## config.mk

```make
export PLATFORM = ihp-sg13g2
export DESIGN_NAME = hipass_gate_ctrl
export DESIGN_NICKNAME = d
export VERILOG_FILES = /design/src/rtl/hipass_pkg.sv /design/src/rtl/car_debounce.sv /design/src/rtl/hipass_gate_ctrl.sv
export SDC_FILE = /design/constraint.sdc
export NUM_CORES = 1
export LEC_CHECK = 0
export BUFFER_PORTS_ARGS = -buffer_cell sg13g2_buf_1
export CORE_MARGIN = 25
export CORE_UTILIZATION = 40
export CTS_CLUSTER_DIAMETER = 150
export DETAILED_ROUTE_END_ITERATION = 12
export PLACE_DENSITY_LB_ADDON = 0.12
export SYNTH_ARGS = -nofsm -noshare
export SYNTH_HDL_FRONTEND = slang
export SYNTH_HIERARCHICAL = 1
export SYNTH_SLANG_ARGS = --single-unit
export TNS_END_PERCENT = 20
```

## constraint.sdc

```tcl
create_clock -name clk -period 4.05 [get_ports clk]
set_clock_uncertainty 0.15 [all_clocks]
set_input_delay 0.81 -clock clk [delete_from_list [all_inputs] [get_ports clk]]
set_output_delay 0.81 -clock clk [all_outputs]
set_load 0.005 [all_outputs]
```

## src/rtl/hipass_pkg.sv

```systemverilog
// rtl/hipass_pkg.sv - shared lane-status encodings, FSM state type and code width
package hipass_pkg;

    localparam int CODE_W_DFLT = 4;

    localparam logic [1:0] EN_IDLE = 2'b00;
    localparam logic [1:0] EN_READ = 2'b01;
    localparam logic [1:0] EN_REJ  = 2'b10;
    localparam logic [1:0] EN_PASS = 2'b11;

    typedef enum logic [2:0] {
        ST_IDLE,
        ST_READ,
        ST_RECV,
        ST_CHECK,
        ST_PASS,
        ST_REJECT,
        ST_CLEAR
    } state_t;

endpackage

```

## src/rtl/car_debounce.sv

```systemverilog
// rtl/car_debounce.sv - two-flop synchronizer and debounce counter for the vehicle sensor
module car_debounce #(
    parameter int DEBOUNCE = 4
) (
    input  logic clk,
    input  logic rst,
    input  logic car,
    output logic car_present
);

    localparam int CW = $clog2(DEBOUNCE + 1);

    logic          sync1_q, sync1_d;
    logic          sync2_q, sync2_d;
    logic [CW-1:0] cnt_q, cnt_d;
    logic          present_q, present_d;

    // Count consecutive cycles the synchronized sensor disagrees with the
    // debounced level; flip the level once the disagreement has lasted DEBOUNCE.
    always_comb begin
        sync1_d   = car;
        sync2_d   = sync1_q;
        cnt_d     = cnt_q;
        present_d = present_q;
        if (sync2_q == present_q) begin
            cnt_d = '0;
        end else if (cnt_q == CW'(DEBOUNCE)) begin
            present_d = ~present_q;
            cnt_d     = '0;
        end else begin
            cnt_d = cnt_q + CW'(1);
        end
    end

    // Synchronizer, counter and debounced level registers.
    always_ff @(posedge clk or negedge rst) begin
        if (!rst) begin
            sync1_q   <= 1'b0;
            sync2_q   <= 1'b0;
            cnt_q     <= '0;
            present_q <= 1'b0;
        end else begin
            sync1_q   <= sync1_d;
            sync2_q   <= sync2_d;
            cnt_q     <= cnt_d;
            present_q <= present_d;
        end
    end

    assign car_present = present_q;

endmodule

```

## src/rtl/hipass_gate_ctrl.sv

```systemverilog
// rtl/hipass_gate_ctrl.sv - toll-lane front end: presence debounce, card frame receive, gate control
module hipass_gate_ctrl
    import hipass_pkg::*;
#(
    parameter int DEBOUNCE = 4,
    parameter int TIMEOUT  = 32,
    parameter int HOLD     = 16,
    parameter int CODE_W   = CODE_W_DFLT
) (
    input  logic              clk,
    input  logic              rst,
    input  logic              car,
    input  logic              card_rx,
    output logic [1:0]        en,
    output logic [CODE_W-1:0] hipass,
    output logic              gate_open
);

    // One counter serves as timeout, bit and hold counter; only one is live per state.
    localparam int CNT_A   = (TIMEOUT > HOLD) ? TIMEOUT : HOLD;
    localparam int CNT_MAX = (CNT_A > CODE_W + 2) ? CNT_A : CODE_W + 2;
    localparam int TW      = $clog2(CNT_MAX + 1);

    logic car_present;

    state_t              state_q, state_d;
    logic [TW-1:0]       tmr_q, tmr_d;
    logic [CODE_W+1:0]   sr_q, sr_d;
    logic [1:0]          en_q, en_d;
    logic [CODE_W-1:0]   hipass_q, hipass_d;
    logic                gate_q, gate_d;

    logic [CODE_W-1:0]   rx_code;
    logic                rx_par;
    logic                rx_stop;
    logic                frame_ok;

    car_debounce #(
        .DEBOUNCE    (DEBOUNCE)
    ) u_car_debounce (
        .clk         (clk),
        .rst         (rst),
        .car         (car),
        .car_present (car_present)
    );

    // Frame is shifted in LSB first from the top, so after CODE_W+2 bits the
    // stop bit sits at the MSB, parity below it and the code in the low bits.
    assign rx_code  = sr_q[CODE_W-1:0];
    assign rx_par   = sr_q[CODE_W];
    assign rx_stop  = sr_q[CODE_W+1];
    assign frame_ok = ~(^{rx_par, rx_code}) & rx_stop & (|rx_code);

    // Next state, counters, shift register and registered outputs.
    always_comb begin
        state_d  = state_q;
        tmr_d    = tmr_q;
        sr_d     = sr_q;
        hipass_d = hipass_q;
        en_d     = EN_IDLE;
        gate_d   = 1'b0;

        case (state_q)
            ST_IDLE: begin
                if (car_present) begin
                    state_d = ST_READ;
                    tmr_d   = '0;
                end
            end
            ST_READ: begin
                if (!car_present) begin
                    state_d = ST_CLEAR;
                end else if (!card_rx) begin
                    state_d = ST_RECV;
                    tmr_d   = '0;
                end else if (tmr_q == TW'(TIMEOUT - 1)) begin
                    state_d = ST_REJECT;
                    tmr_d   = '0;
                end else begin
                    tmr_d = tmr_q + TW'(1);
                end
            end
            ST_RECV: begin
                if (!car_present) begin
                    state_d = ST_CLEAR;
                end else begin
                    sr_d = {card_rx, sr_q[CODE_W+1:1]};
                    if (tmr_q == TW'(CODE_W + 1)) begin
                        state_d = ST_CHECK;
                    end else begin
                        tmr_d = tmr_q + TW'(1);
                    end
                end
            end
            ST_CHECK: begin
                if (!car_present) begin
                    state_d = ST_CLEAR;
                end else begin
                    hipass_d = rx_code;
                    tmr_d    = '0;
                    state_d  = frame_ok ? ST_PASS : ST_REJECT;
                end
            end
            ST_PASS: begin
                if (!car_present) begin
                    state_d = ST_CLEAR;
                end
            end
            ST_REJECT: begin
                if (tmr_q != TW'(HOLD - 1)) begin
                    tmr_d = tmr_q + TW'(1);
                end else if (!car_present) begin
                    state_d = ST_CLEAR;
                end
            end
            ST_CLEAR: begin
                state_d = ST_IDLE;
            end
            default: begin
                state_d = ST_IDLE;
            end
        endcase

        // The code is only meaningful while a result is shown.
        if (state_d != ST_PASS && state_d != ST_REJECT) begin
            hipass_d = '0;
        end

        case (state_d)
            ST_READ, ST_RECV, ST_CHECK: en_d = EN_READ;
            ST_PASS: begin
                en_d   = EN_PASS;
                gate_d = 1'b1;
            end
            ST_REJECT: en_d = EN_REJ;
            default:   en_d = EN_IDLE;
        endcase
    end

    // State, counter, shift register and output registers.
    always_ff @(posedge clk or negedge rst) begin
        if (!rst) begin
            state_q  <= ST_IDLE;
            tmr_q    <= '0;
            sr_q     <= '0;
            en_q     <= EN_IDLE;
            hipass_q <= '0;
            gate_q   <= 1'b0;
        end else begin
            state_q  <= state_d;
            tmr_q    <= tmr_d;
            sr_q     <= sr_d;
            en_q     <= en_d;
            hipass_q <= hipass_d;
            gate_q   <= gate_d;
        end
    end

    assign en        = en_q;
    assign hipass    = hipass_q;
    assign gate_open = gate_q;

endmodule

```

==> results of run 1 <==
## Yosys cell counts, types with 2 or more instances
master and instances:
sg13g2_dfrbpq_1 28, sg13g2_a21oi_1 14, sg13g2_o21ai_1 13, sg13g2_nand2_1 12, sg13g2_nand2b_1 10, sg13g2_nand3_1 8
sg13g2_nor2_1 8, sg13g2_inv_1 6, sg13g2_mux2_2 6, sg13g2_xnor2_1 5, sg13g2_buf_2 4, sg13g2_nor3_1 4
sg13g2_or4_1 4, sg13g2_nand3b_1 3, sg13g2_nand4_1 3, sg13g2_nor2b_1 3, sg13g2_or2_1 3, sg13g2_and2_1 2
sg13g2_and4_1 2, sg13g2_nor2b_2 2, sg13g2_or2_2 2
## critical path, cell delays in order
cell and delay (ps):
sg13g2_buf_1 80, sg13g2_nand2b_1 100, sg13g2_nor2_1 50, sg13g2_or4_1 230, sg13g2_nor4_1 170, sg13g2_a221oi_1 80
sg13g2_xnor2_1 110
## worst min-delay path by stage
stage / start / slack, ps / cells past startpoint / to
3_5_place_dp: u_car_debounce/sync1_q / 40 / 0 / u_car_debounce/sync2_q
2_1_floorplan: u_car_debounce/sync1_q / 30 / 0 / u_car_debounce/sync2_q
6_report: u_car_debounce/sync1_q / 50 / 0 / u_car_debounce/sync2_q
5_1_grt: u_car_debounce/sync1_q / 60 / 0 / u_car_debounce/sync2_q
3_3_place_gp: u_car_debounce/sync1_q / 40 / 0 / u_car_debounce/sync2_q
4_1_cts: u_car_debounce/sync1_q / 50 / 0 / u_car_debounce/sync2_q
## area by class of cell
cell class                      instances  area [µm²]
Sequential cell                        28        1370
Inverter                                6        32.7
Fill cell                             396        3650
Multi-Input combinational cell        113        1180
Clock buffer                            5        72.6
Timing Repair Buffer                   18         131
## flip-flops by register name, summed over array words and instances (netlist names)
name and cells:
sr_q 6, tmr_q 6, hipass 4, state_q 3
u_car_debounce/cnt_q 3, en 2, gate_open 1, u_car_debounce/car_present 1
u_car_debounce/sync1_q 1, u_car_debounce/sync2_q 1
## cell families (layout without fill, tap and decap cells)
kind of cell              count (synthesis)  count (layout)  share of synthesized area
and+or+nand+nor                          70              70                      0.250
AOI/OAI and AO/OA                        30              30                      0.105
muxes                                     7               7                     0.0513
buffers and inverters                    13              29                     0.0506
xor gates and xnor gates                  6               6                     0.0324
DFF                                      28              28                      0.510
## power groups by stage
stage                     Combinational [mW]  Clock (mW)  Sequential [mW]
after floorplan                        0.286           0            0.549
after global placement                 0.309           0            0.565
after detailed placement               0.313           0            0.567
after CTS                              0.315       0.103            0.561
after global routing                   0.351       0.113            0.571
final                                  0.313      0.0984            0.560
## stage by stage
stage / power [mW] / instance area [µm²] / cells
floorplan: 0.835 / 2690 / 154
global placement: 0.875 / 2710 / 165
detailed placement: 0.880 / 2710 / 165
CTS: 0.979 / 2790 / 170
global route: 1.04 / 2790 / 170
finish: 0.972 / 2790 / 170
## per-layer routing
metal   track usage  vias up  share of wire
Metal5            0        -              0
Metal1            -      588              -
Metal3       0.0501        8           0.45
Metal4            0        0         0.0068
Metal2       0.0805      458           0.54
==> summary.txt, run 1 <==
======================================================================================
Result of the run                                                         complete, no violations
Post-CTS Resized                                                                     0
Fraction of power consumed by sequential logic                                   0.576
Pwr per Cell Area                                                           349 nW/µm²
F_max                                                                          583 MHz
Number of top-level pins                                                            11
Synth top area share                                                             0.510
Peak VDD IR                                                                    2.12 mV
Top cell type by total area after synthesis                               sg13g2_dfrbpq_1
Startpoint type of the worst setup path                                   primary input
Routed length on Metal3                                                        1.72 mm
Minimum setup slack in the final design                                        2340 ps
Number of buffers inserted by port buffering                                        10
Vias in the first global route                                                   1,089
P_leak                                                                          239 nW
Total global routing overflow                                                        0
Net Count, Synth                                                                   158
Hold_ws                                                                        48.5 ps
Via count                                                                        1,054
Clock power frac                                                                 0.101
Cell area after technology mapping                                            2690 µm²
Effective utilization at floorplan                                               0.417
Proportion of synthesized chip area in sequential cells                          0.510
Count of distinct cell types in the synthesized netlist                             33
Die Outline Area                                                            17,400 µm²
Synthesized netlist cell count                                                     154
Clock buffers created by TritonCTS                                                   5
DP Wirelength                                                                  2.89 mm
Most frequently used flop master after synthesis                          sg13g2_dfrbpq_1
Sum of negative setup slack                                                       0 ps
Nets                                                                               176
RSZ-0062 raised after global routing                                             false
Number of antenna violations at the first check in global routing                    0
First-pass DRT Iterations                                                            4
Top cells by area, synth                                                  sg13g2_dfrbpq_1, sg13g2_a21oi_1, sg13g2_mux2_2
Transition at the pin with the smallest max-transition slack                    299 ps
Number of max-fanout violations in the final report                                  0
First DRT Iteration DRCs                                                            49
Die Wd                                                                          132 µm
Routability Congestion                                                           0.492
Taps Inserted                                                                        0
Global-route wire length before repair                                         6.31 mm
TritonCTS clock tree                                                             built
Maximum number of pins on one net before global-route repair                         9
Cell row count                                                                      21
Metal2 layer wirelength in the final routing                                   2.07 mm
Post-synthesis sequential element count                                             28
Critical path origin                                                           card_rx
Switching power summed over all nets                                            273 µW
Avg WL per Cell                                                                22.5 µm
Number of buffers inserted by hold repair at cts                                     0
Int Power                                                                       699 µW
End of the worst register-to-register path                                    tmr_q[4]
Number of H-tree levels                                                              2
Worst Setup End Kind                                                         flip-flop
DRC violation count after routing                                                    0
Average via count per standard cell                                               6.20
Most common cell after layout, fill and taps aside                        sg13g2_dfrbpq_1
Number of synthesis warnings                                                         4
Maximum fanout count along the critical path                                         5
Clock slew at the register clock pins of the worst setup and hold paths          50 ps
Required time of the worst setup path                                          3970 ps
Minimum setup slack after placement                                            2140 ps
Post-layout util                                                                 0.433
Count of antenna-violating nets left after detailed routing                          0
Post-CTS setup buffer count                                                          0
Buffers from clock root to sink, at most                                             2
Number of antenna repair diodes                                                      0
Final setup violation count                                                          0
DRT Wirelength                                                                 3.82 mm
Root buffer selected by CTS                                               sg13g2_buf_4
Avg Cell Area, Syn                                                            17.4 µm²
Leading cell types in the layout, fill and taps excluded                  sg13g2_dfrbpq_1, sg13g2_buf_1, sg13g2_a21oi_1
Arr. time, crit path                                                           1630 ps
# clock sinks                                                                       28
Maximum capacitance violations                                                       0
Worst-skew pair later-pin latency                                               190 ps
Logic depth of the worst register-to-register path                                   7
GR Util All Layers                                                              0.0318
Metal4 wire length                                                               26 µm
Min-Delay Path Class                                                      flip-flop to flip-flop
Relative max-transition margin                                                   0.881
Layout cell share with drive strength beyond 1                                   0.100
Time the worst path needs with I/O delays and setup                            1710 ps
Final hold violation count                                                           0
Final Cycle Share                                                                0.423
Floorplan die height                                                            132 µm
Combinational Power Share                                                        0.322
Setup slack of the most critical reg-to-reg path                               2520 ps
Placeable core area                                                           6440 µm²
Layout Area Growth over Synthesis                                                3.71%
Share of total power consumed by net switching                                   0.280
Crit Path Category                                                        primary input to flip-flop
Count of final max-slew check failures                                               0
R2r startpoint                                                                tmr_q[0]
Critical Path Sink                                                               en[0]
======================================================================================
(Power assumes the default switching activity.)
==> run 2, diff against run 1 <==
==> constraint.sdc (replaced) <==
create_clock -name clk -period 1.6 [get_ports clk]
set_clock_uncertainty 0.15 [all_clocks]
set_input_delay 0.32 -clock clk [delete_from_list [all_inputs] [get_ports clk]]
set_output_delay 0.32 -clock clk [all_outputs]
set_load 0.005 [all_outputs]
==> run 2 against run 1 <==
Critical path depth fell by 1. First-iteration DRC count rose by 61%. Clock-buffer cell count did not move. Setup slack got worse by 2200 ps. Utilization rose by 0.39 points.
==> summary.txt, run 2 (synthesis gave the netlist of run 1 again) <==
======================================================================================
Average via count per standard cell                                               6.40   was 6.20
F_max                                                                          674 MHz
Number of top-level pins                                                            11   unchanged
Number of H-tree levels                                                              2   unchanged
Clock power frac                                                                 0.102   was 0.101
Number of buffers inserted by port buffering                                        10   unchanged
Hold path cells                                                                      0   unchanged
Global-route wire length before repair                                         6.39 mm   was 6.31 mm
Required time of the worst setup path                                          1510 ps   was 3970 ps
Via count                                                                        1,108   was 1,054
Multi-input gate area                                                         1180 µm²   unchanged
Total power draw                                                               2.47 mW   was 972 µW
Maximum capacitance violations                                                       0   unchanged
Worst Hold Path EP                                                        u_car_debounce/sync2_q   unchanged
Nets                                                                               179   was 176
End of the worst register-to-register path                                   gate_open   was tmr_q[4]
First-pass DRT Iterations                                                            4   unchanged
Total global routing overflow                                                        0   unchanged
Number of antenna violations at the first check in global routing                    0   unchanged
Share of total power consumed by net switching                                   0.279   was 0.280
Count of antenna-violating nets left after detailed routing                          0   unchanged
Effective utilization at floorplan                                               0.417   unchanged
DRC violation count after routing                                                    0   unchanged
Number of buffers inserted by hold repair at cts                                     0   unchanged
DP Wirelength                                                                  2.94 mm   was 2.89 mm
Startpoint type of the worst setup path                                      flip-flop   was primary input
Number of antenna repair diodes                                                      0   unchanged
Maximum fanout count along the critical path                                         8   was 5
DRT Wirelength                                                                 3.87 mm   was 3.82 mm
Routability Congestion                                                           0.492   about the same
Metal4 wire length                                                               53 µm   was 26 µm
Int Power                                                                      1.78 mW   was 699 µW
Peak VDD IR                                                                    5.92 mV   was 2.12 mV
Routed length on Metal3                                                        1.83 mm   was 1.72 mm
# clock sinks                                                                       28   unchanged
RSZ-0062 raised after global routing                                             false   unchanged
Floorplan die height                                                            132 µm   unchanged
Sum of negative setup slack                                                       0 ps   unchanged
Time the worst path needs with I/O delays and setup                            1480 ps
Post-CTS setup buffer count                                                          0   unchanged
Die Outline Area                                                            17,400 µm²   unchanged
Pwr per Cell Area                                                           879 nW/µm²   was 349 nW/µm²
Crit Path Category                                                        flip-flop to flip-flop   was primary input to flip-flop
Most common cell after layout, fill and taps aside                        sg13g2_dfrbpq_1   unchanged
Post-layout util                                                                 0.437   was 0.433
Root buffer selected by CTS                                               sg13g2_buf_4   unchanged
Relative max-transition margin                                                   0.890   was 0.881
Number of max-fanout violations in the final report                                  0   unchanged
TritonCTS clock tree                                                             built   unchanged
Leading cell types in the layout, fill and taps excluded                  sg13g2_dfrbpq_1, sg13g2_buf_1, sg13g2_a21oi_1   unchanged
Maximum number of pins on one net before global-route repair                         9   unchanged
Critical path origin                                                          tmr_q[0]   was card_rx
Clock slew at the register clock pins of the worst setup and hold paths          50 ps   about the same
Final Cycle Share                                                                0.928
Layout filler cell count                                                           400   was 396
GR Util All Layers                                                              0.0328   was 0.0318
Result of the run                                                         complete, no violations   unchanged
Post-CTS Resized                                                                     0   unchanged
Die Wd                                                                          132 µm   unchanged
Final setup violation count                                                          0   unchanged
Clock buffers created by TritonCTS                                                   5   unchanged
Fraction of power consumed by sequential logic                                   0.571   was 0.576
Combinational Power Share                                                        0.326   was 0.322
R2r startpoint                                                                tmr_q[0]   unchanged
Transition at the pin with the smallest max-transition slack                    276 ps   was 299 ps
Worst-skew pair later-pin latency                                               200 ps   was 190 ps
Count of final max-slew check failures                                               0   unchanged
Buffers from clock root to sink, at most                                             2   unchanged
Placeable core area                                                           6440 µm²   unchanged
First DRT Iteration DRCs                                                            79   was 49
Taps Inserted                                                                        0   unchanged
Layout cell share with drive strength beyond 1                                   0.110   was 0.100
Layout Area Growth over Synthesis                                                4.66%   was 3.71%
Startpoint of the tightest hold check path                                u_car_debounce/sync1_q   unchanged
Cell row count                                                                      21   unchanged
Setup slack of the most critical reg-to-reg path                                120 ps   was 2520 ps
P_leak                                                                          236 nW   was 239 nW
Min-Delay Path Class                                                      flip-flop to flip-flop   unchanged
Area taken by flip-flops and latches                                          1370 µm²   unchanged
Metal2 layer wirelength in the final routing                                   1.99 mm   was 2.07 mm
Arr. time, crit path                                                           1400 ps   was 1630 ps
Avg WL per Cell                                                                22.4 µm   was 22.5 µm
Logic depth of the worst register-to-register path                                   6   was 7
Final hold violation count                                                           0   unchanged
Vias in the first global route                                                   1,111   was 1,089
Worst Setup End Kind                                                         flip-flop   unchanged
Switching power summed over all nets                                            691 µW   was 273 µW
======================================================================================
[run 2: cell count changes in the layout (fill, tap and decap cells not counted)]
cell	delta
sg13g2_buf_2	+2
sg13g2_buf_1	+1
[run 2: how the worst max path moves through the flow]
stage                      to  slack, ps  depth (start not counted)
floorplan           gate_open        260                          8
global placement        en[0]        160                          7
detailed placement  gate_open        150                          6
CTS                 gate_open        120                          6
global route        gate_open         20                          6
finish              gate_open        120                          6
[run 2: layout make-up]
type	instances	share of cell area
timing repair buffer	21	0.0555
multi-input combinational	113	0.419
sequential	28	0.488
clock buffer	5	0.0258
inverter	6	0.0116
[run 2: metrics by stage]
stage          cell area [µm²]  instances  worst slack (ps)  hold WS [ps]
2_1_floorplan             2690        154               259          33.6
3_3_place_gp              2740        168               161          35.4
3_5_place_dp              2740        168               155          34.5
4_1_cts                   2810        173               123          46.8
5_1_grt                   2810        173              20.9          36.2
6_report                  2810        173               116          47.0
[run 2: layer usage]
layer   part of all wire  vias to the layer above  track usage
Metal1                 -                      595            -
Metal2              0.51                      497       0.0797
Metal3              0.47                       16       0.0541
Metal4             0.014                        0            0
Metal5                 0                        -            0
[run 2: critical path: stages, from the launching register on]
cell,delay (ps)
sg13g2_dfrbpq_1,250
sg13g2_and4_1,270
sg13g2_nand4_1,160
sg13g2_a21oi_1,110
sg13g2_o21ai_1,110
sg13g2_or2_1,180
sg13g2_nor3_1,110
[run 2: power groups by stage]
stage               Sequential (mW)  Clock, mW  Combinational (mW)
finish                         1.41      0.253               0.807
global route                   1.44      0.290               0.916
CTS                            1.42      0.264               0.813
detailed placement             1.43          0               0.808
global placement               1.43          0               0.797
floorplan                      1.39          0               0.725
==> run 3, diff against run 2 <==
--- a/config.mk
+++ b/config.mk
@@ -10,7 +10,9 @@
 export CORE_UTILIZATION = 40
 export CTS_CLUSTER_DIAMETER = 150
 export DETAILED_ROUTE_END_ITERATION = 12
+export GPL_TIMING_DRIVEN = 0
 export PLACE_DENSITY_LB_ADDON = 0.12
+export RECOVER_POWER = 25
 export SYNTH_ARGS = -nofsm -noshare
 export SYNTH_HDL_FRONTEND = slang
 export SYNTH_HIERARCHICAL = 1
==> run 3 against run 2 <==
Total power increased by 5.2%. Global-route usage is 0.18 points higher. Utilization increased by 1.7 points. Die area did not move. First-iteration DRC count fell by 8.9%. Largest power group unchanged.
==> summary.txt, run 3 (synthesis gave the netlist of run 1 again) <==
======================================================================================
Result of the run                                                         complete, no violations   unchanged
Count of final max-slew check failures                                               0   unchanged
Via count                                                                        1,124   was 1,108
Floorplan die height                                                            132 µm   unchanged
Maximum capacitance violations                                                       0   unchanged
Crit Path Category                                                        flip-flop to flip-flop   unchanged
Metal4 wire length                                                               69 µm   was 53 µm
Logic depth of the worst register-to-register path                                   8   was 6
# clock sinks                                                                       28   unchanged
Final hold violation count                                                           0   unchanged
Root buffer selected by CTS                                               sg13g2_buf_4   unchanged
Final setup violation count                                                          0   unchanged
Area taken by flip-flops and latches                                          1380 µm²   was 1370 µm²
Share of total power consumed by net switching                                   0.282   was 0.279
Pwr per Cell Area                                                           889 nW/µm²   was 879 nW/µm²
P_leak                                                                          232 nW   was 236 nW
Layout cell share with drive strength beyond 1                                   0.149   was 0.110
First DRT Iteration DRCs                                                            72   was 79
DRC violation count after routing                                                    0   unchanged
R2r startpoint                                                              state_q[2]   was tmr_q[0]
Setup slack of the most critical reg-to-reg path                                140 ps   was 120 ps
Startpoint type of the worst setup path                                      flip-flop   unchanged
Average via count per standard cell                                               6.21   was 6.40
Clock buffers created by TritonCTS                                                   5   unchanged
Routed length on Metal3                                                        1.91 mm   was 1.83 mm
Taps Inserted                                                                        0   unchanged
Die Outline Area                                                            17,400 µm²   unchanged
Int Power                                                                      1.87 mW   was 1.78 mW
TritonCTS clock tree                                                             built   unchanged
Time the worst path needs with I/O delays and setup                            1460 ps   was 1480 ps
Switching power summed over all nets                                            733 µW   was 691 µW
Worst Hold Path EP                                                        u_car_debounce/sync1_q   was u_car_debounce/sync2_q
Final design instance area without fill                                       2920 µm²   was 2810 µm²
Standard cell area after detailed placement                                   2830 µm²   was 2740 µm²
Transition at the pin with the smallest max-transition slack                    288 ps   was 276 ps
First-pass DRT Iterations                                                            4   unchanged
Routability Congestion                                                           0.492   about the same
DP Wirelength                                                                  3.04 mm   was 2.94 mm
DRT Wirelength                                                                 4.07 mm   was 3.87 mm
Vias in the first global route                                                   1,208   was 1,111
Number of buffers inserted by port buffering                                        10   unchanged
Avg WL per Cell                                                                22.5 µm   was 22.4 µm
Layout filler cell count                                                           391   was 400
Number of antenna repair diodes                                                      0   unchanged
Layout Area Growth over Synthesis                                                8.85%   was 4.66%
Startpoint of the tightest hold check path                                         car   was u_car_debounce/sync1_q
Min-Delay Path Class                                                      primary input to flip-flop   was flip-flop to flip-flop
Final Cycle Share                                                                0.915   was 0.928
Most common cell after layout, fill and taps aside                        sg13g2_dfrbpq_1   unchanged
Leading cell types in the layout, fill and taps excluded                  sg13g2_dfrbpq_1, sg13g2_buf_1, sg13g2_a21oi_1   unchanged
Placeable core area                                                           6440 µm²   unchanged
Total global routing overflow                                                        0   unchanged
Arr. time, crit path                                                           1380 ps   was 1400 ps
Worst-skew pair later-pin latency                                               200 ps   about the same
Global-route wire length before repair                                         6.90 mm   was 6.39 mm
Die Wd                                                                          132 µm   unchanged
Combinational Power Share                                                        0.358   was 0.326
Minimum setup slack after placement                                           -91.1 ps   was 155 ps
Maximum number of pins on one net before global-route repair                         9   unchanged
Number of max-fanout violations in the final report                                  0   unchanged
Worst Setup End Kind                                                         flip-flop   unchanged
Relative max-transition margin                                                   0.885   was 0.890
Metal2 layer wirelength in the final routing                                   2.09 mm   was 1.99 mm
Buffers from clock root to sink, at most                                             2   unchanged
Number of H-tree levels                                                              2   unchanged
Clock power frac                                                                 0.100   was 0.102
GR Util All Layers                                                              0.0346   was 0.0328
Hold path cells                                                                      1   was 0
RSZ-0062 raised after global routing                                             false   unchanged
End of the worst register-to-register path                                       en[0]   was gate_open
Nets                                                                               187   was 179
Count of antenna-violating nets left after detailed routing                          0   unchanged
Minimum setup slack in the final design                                         136 ps   was 116 ps
Clock slew at the register clock pins of the worst setup and hold paths          60 ps   was 50 ps
Maximum fanout count along the critical path                                         8   unchanged
Total power draw                                                               2.60 mW   was 2.47 mW
Required time of the worst setup path                                          1510 ps   about the same
Multi-input gate area                                                         1180 µm²   about the same
Cell row count                                                                      21   unchanged
Number of antenna violations at the first check in global routing                    0   unchanged
Effective utilization at floorplan                                               0.417   unchanged
Number of top-level pins                                                            11   unchanged
Fraction of power consumed by sequential logic                                   0.542   was 0.571
F_max                                                                          683 MHz   was 674 MHz
Peak VDD IR                                                                    6.07 mV   was 5.92 mV
======================================================================================
## run 3: how the worst max path moves through the flow
stage / start / to / slack (ps) / cells past startpoint
6_report: state_q[2] / en[0] / 140 / 8
5_1_grt: state_q[2] / en[0] / 20 / 8
4_1_cts: state_q[2] / en[0] / 50 / 8
3_5_place_dp: state_q[2] / en[0] / -90 / 8
3_3_place_gp: state_q[2] / en[0] / 90 / 7
2_1_floorplan: tmr_q[0] / gate_open / 260 / 8
## run 3: per-stage QoR
stage | std cells | hold WS [ps] | setup TNS (ps) | util
detailed placement | 173 | 36.6 | -91.1 | 0.439
global route | 181 | 30.5 | 0 | 0.454
floorplan | 154 | 33.6 | 0 | -
CTS | 180 | 37.4 | 0 | 0.452
finish | 181 | 46.5 | 0 | 0.454
global placement | 164 | 35.2 | 0 | 0.429
## run 3: final cells by class
type / count / share of cell area
flip-flops and latches: 28 / 0.471
multi-input cells: 113 / 0.402
repair buffers: 22 / 0.0558
plain buffers: 7 / 0.0354
clock buffers: 5 / 0.0248
inverters: 6 / 0.0112
## run 3: per-layer routing
metal | part of all wire | global-route usage
Metal2 | 0.51 | 0.0810
Metal3 | 0.47 | 0.0596
Metal4 | 0.017 | 0
Metal5 | 0 | 0
## run 3: what timing repair did
item                                   CTS  global route
cloned                                   0             0
pin swaps                                2             3
setup buffers                            2             1
endpoints found under the hold margin    0             0
resized for setup                        0             5
hold buffers                             0             0
setup endpoints to repair                1             9
## run 3: worst max-delay path: stages (launching register included)
cell and delay (ps):
sg13g2_dfrbpq_2 220, sg13g2_buf_16 80, sg13g2_buf_2 110, sg13g2_nor2b_2 140
sg13g2_nand2_2 90, sg13g2_o21ai_1 180, sg13g2_nor3_1 90, sg13g2_a221oi_1 150
sg13g2_xnor2_1 120
## run 3: power by group through the flow
| stage | sequential (mW) | combinational (mW) | clock [mW] |
|---|---|---|---|
| floorplan | 1.39 | 0.725 | 0 |
| global placement | 1.42 | 0.866 | 0 |
| detailed placement | 1.42 | 0.909 | 0 |
| CTS | 1.41 | 0.917 | 0.271 |
| global route | 1.43 | 1.04 | 0.295 |
| finish | 1.41 | 0.931 | 0.260 |
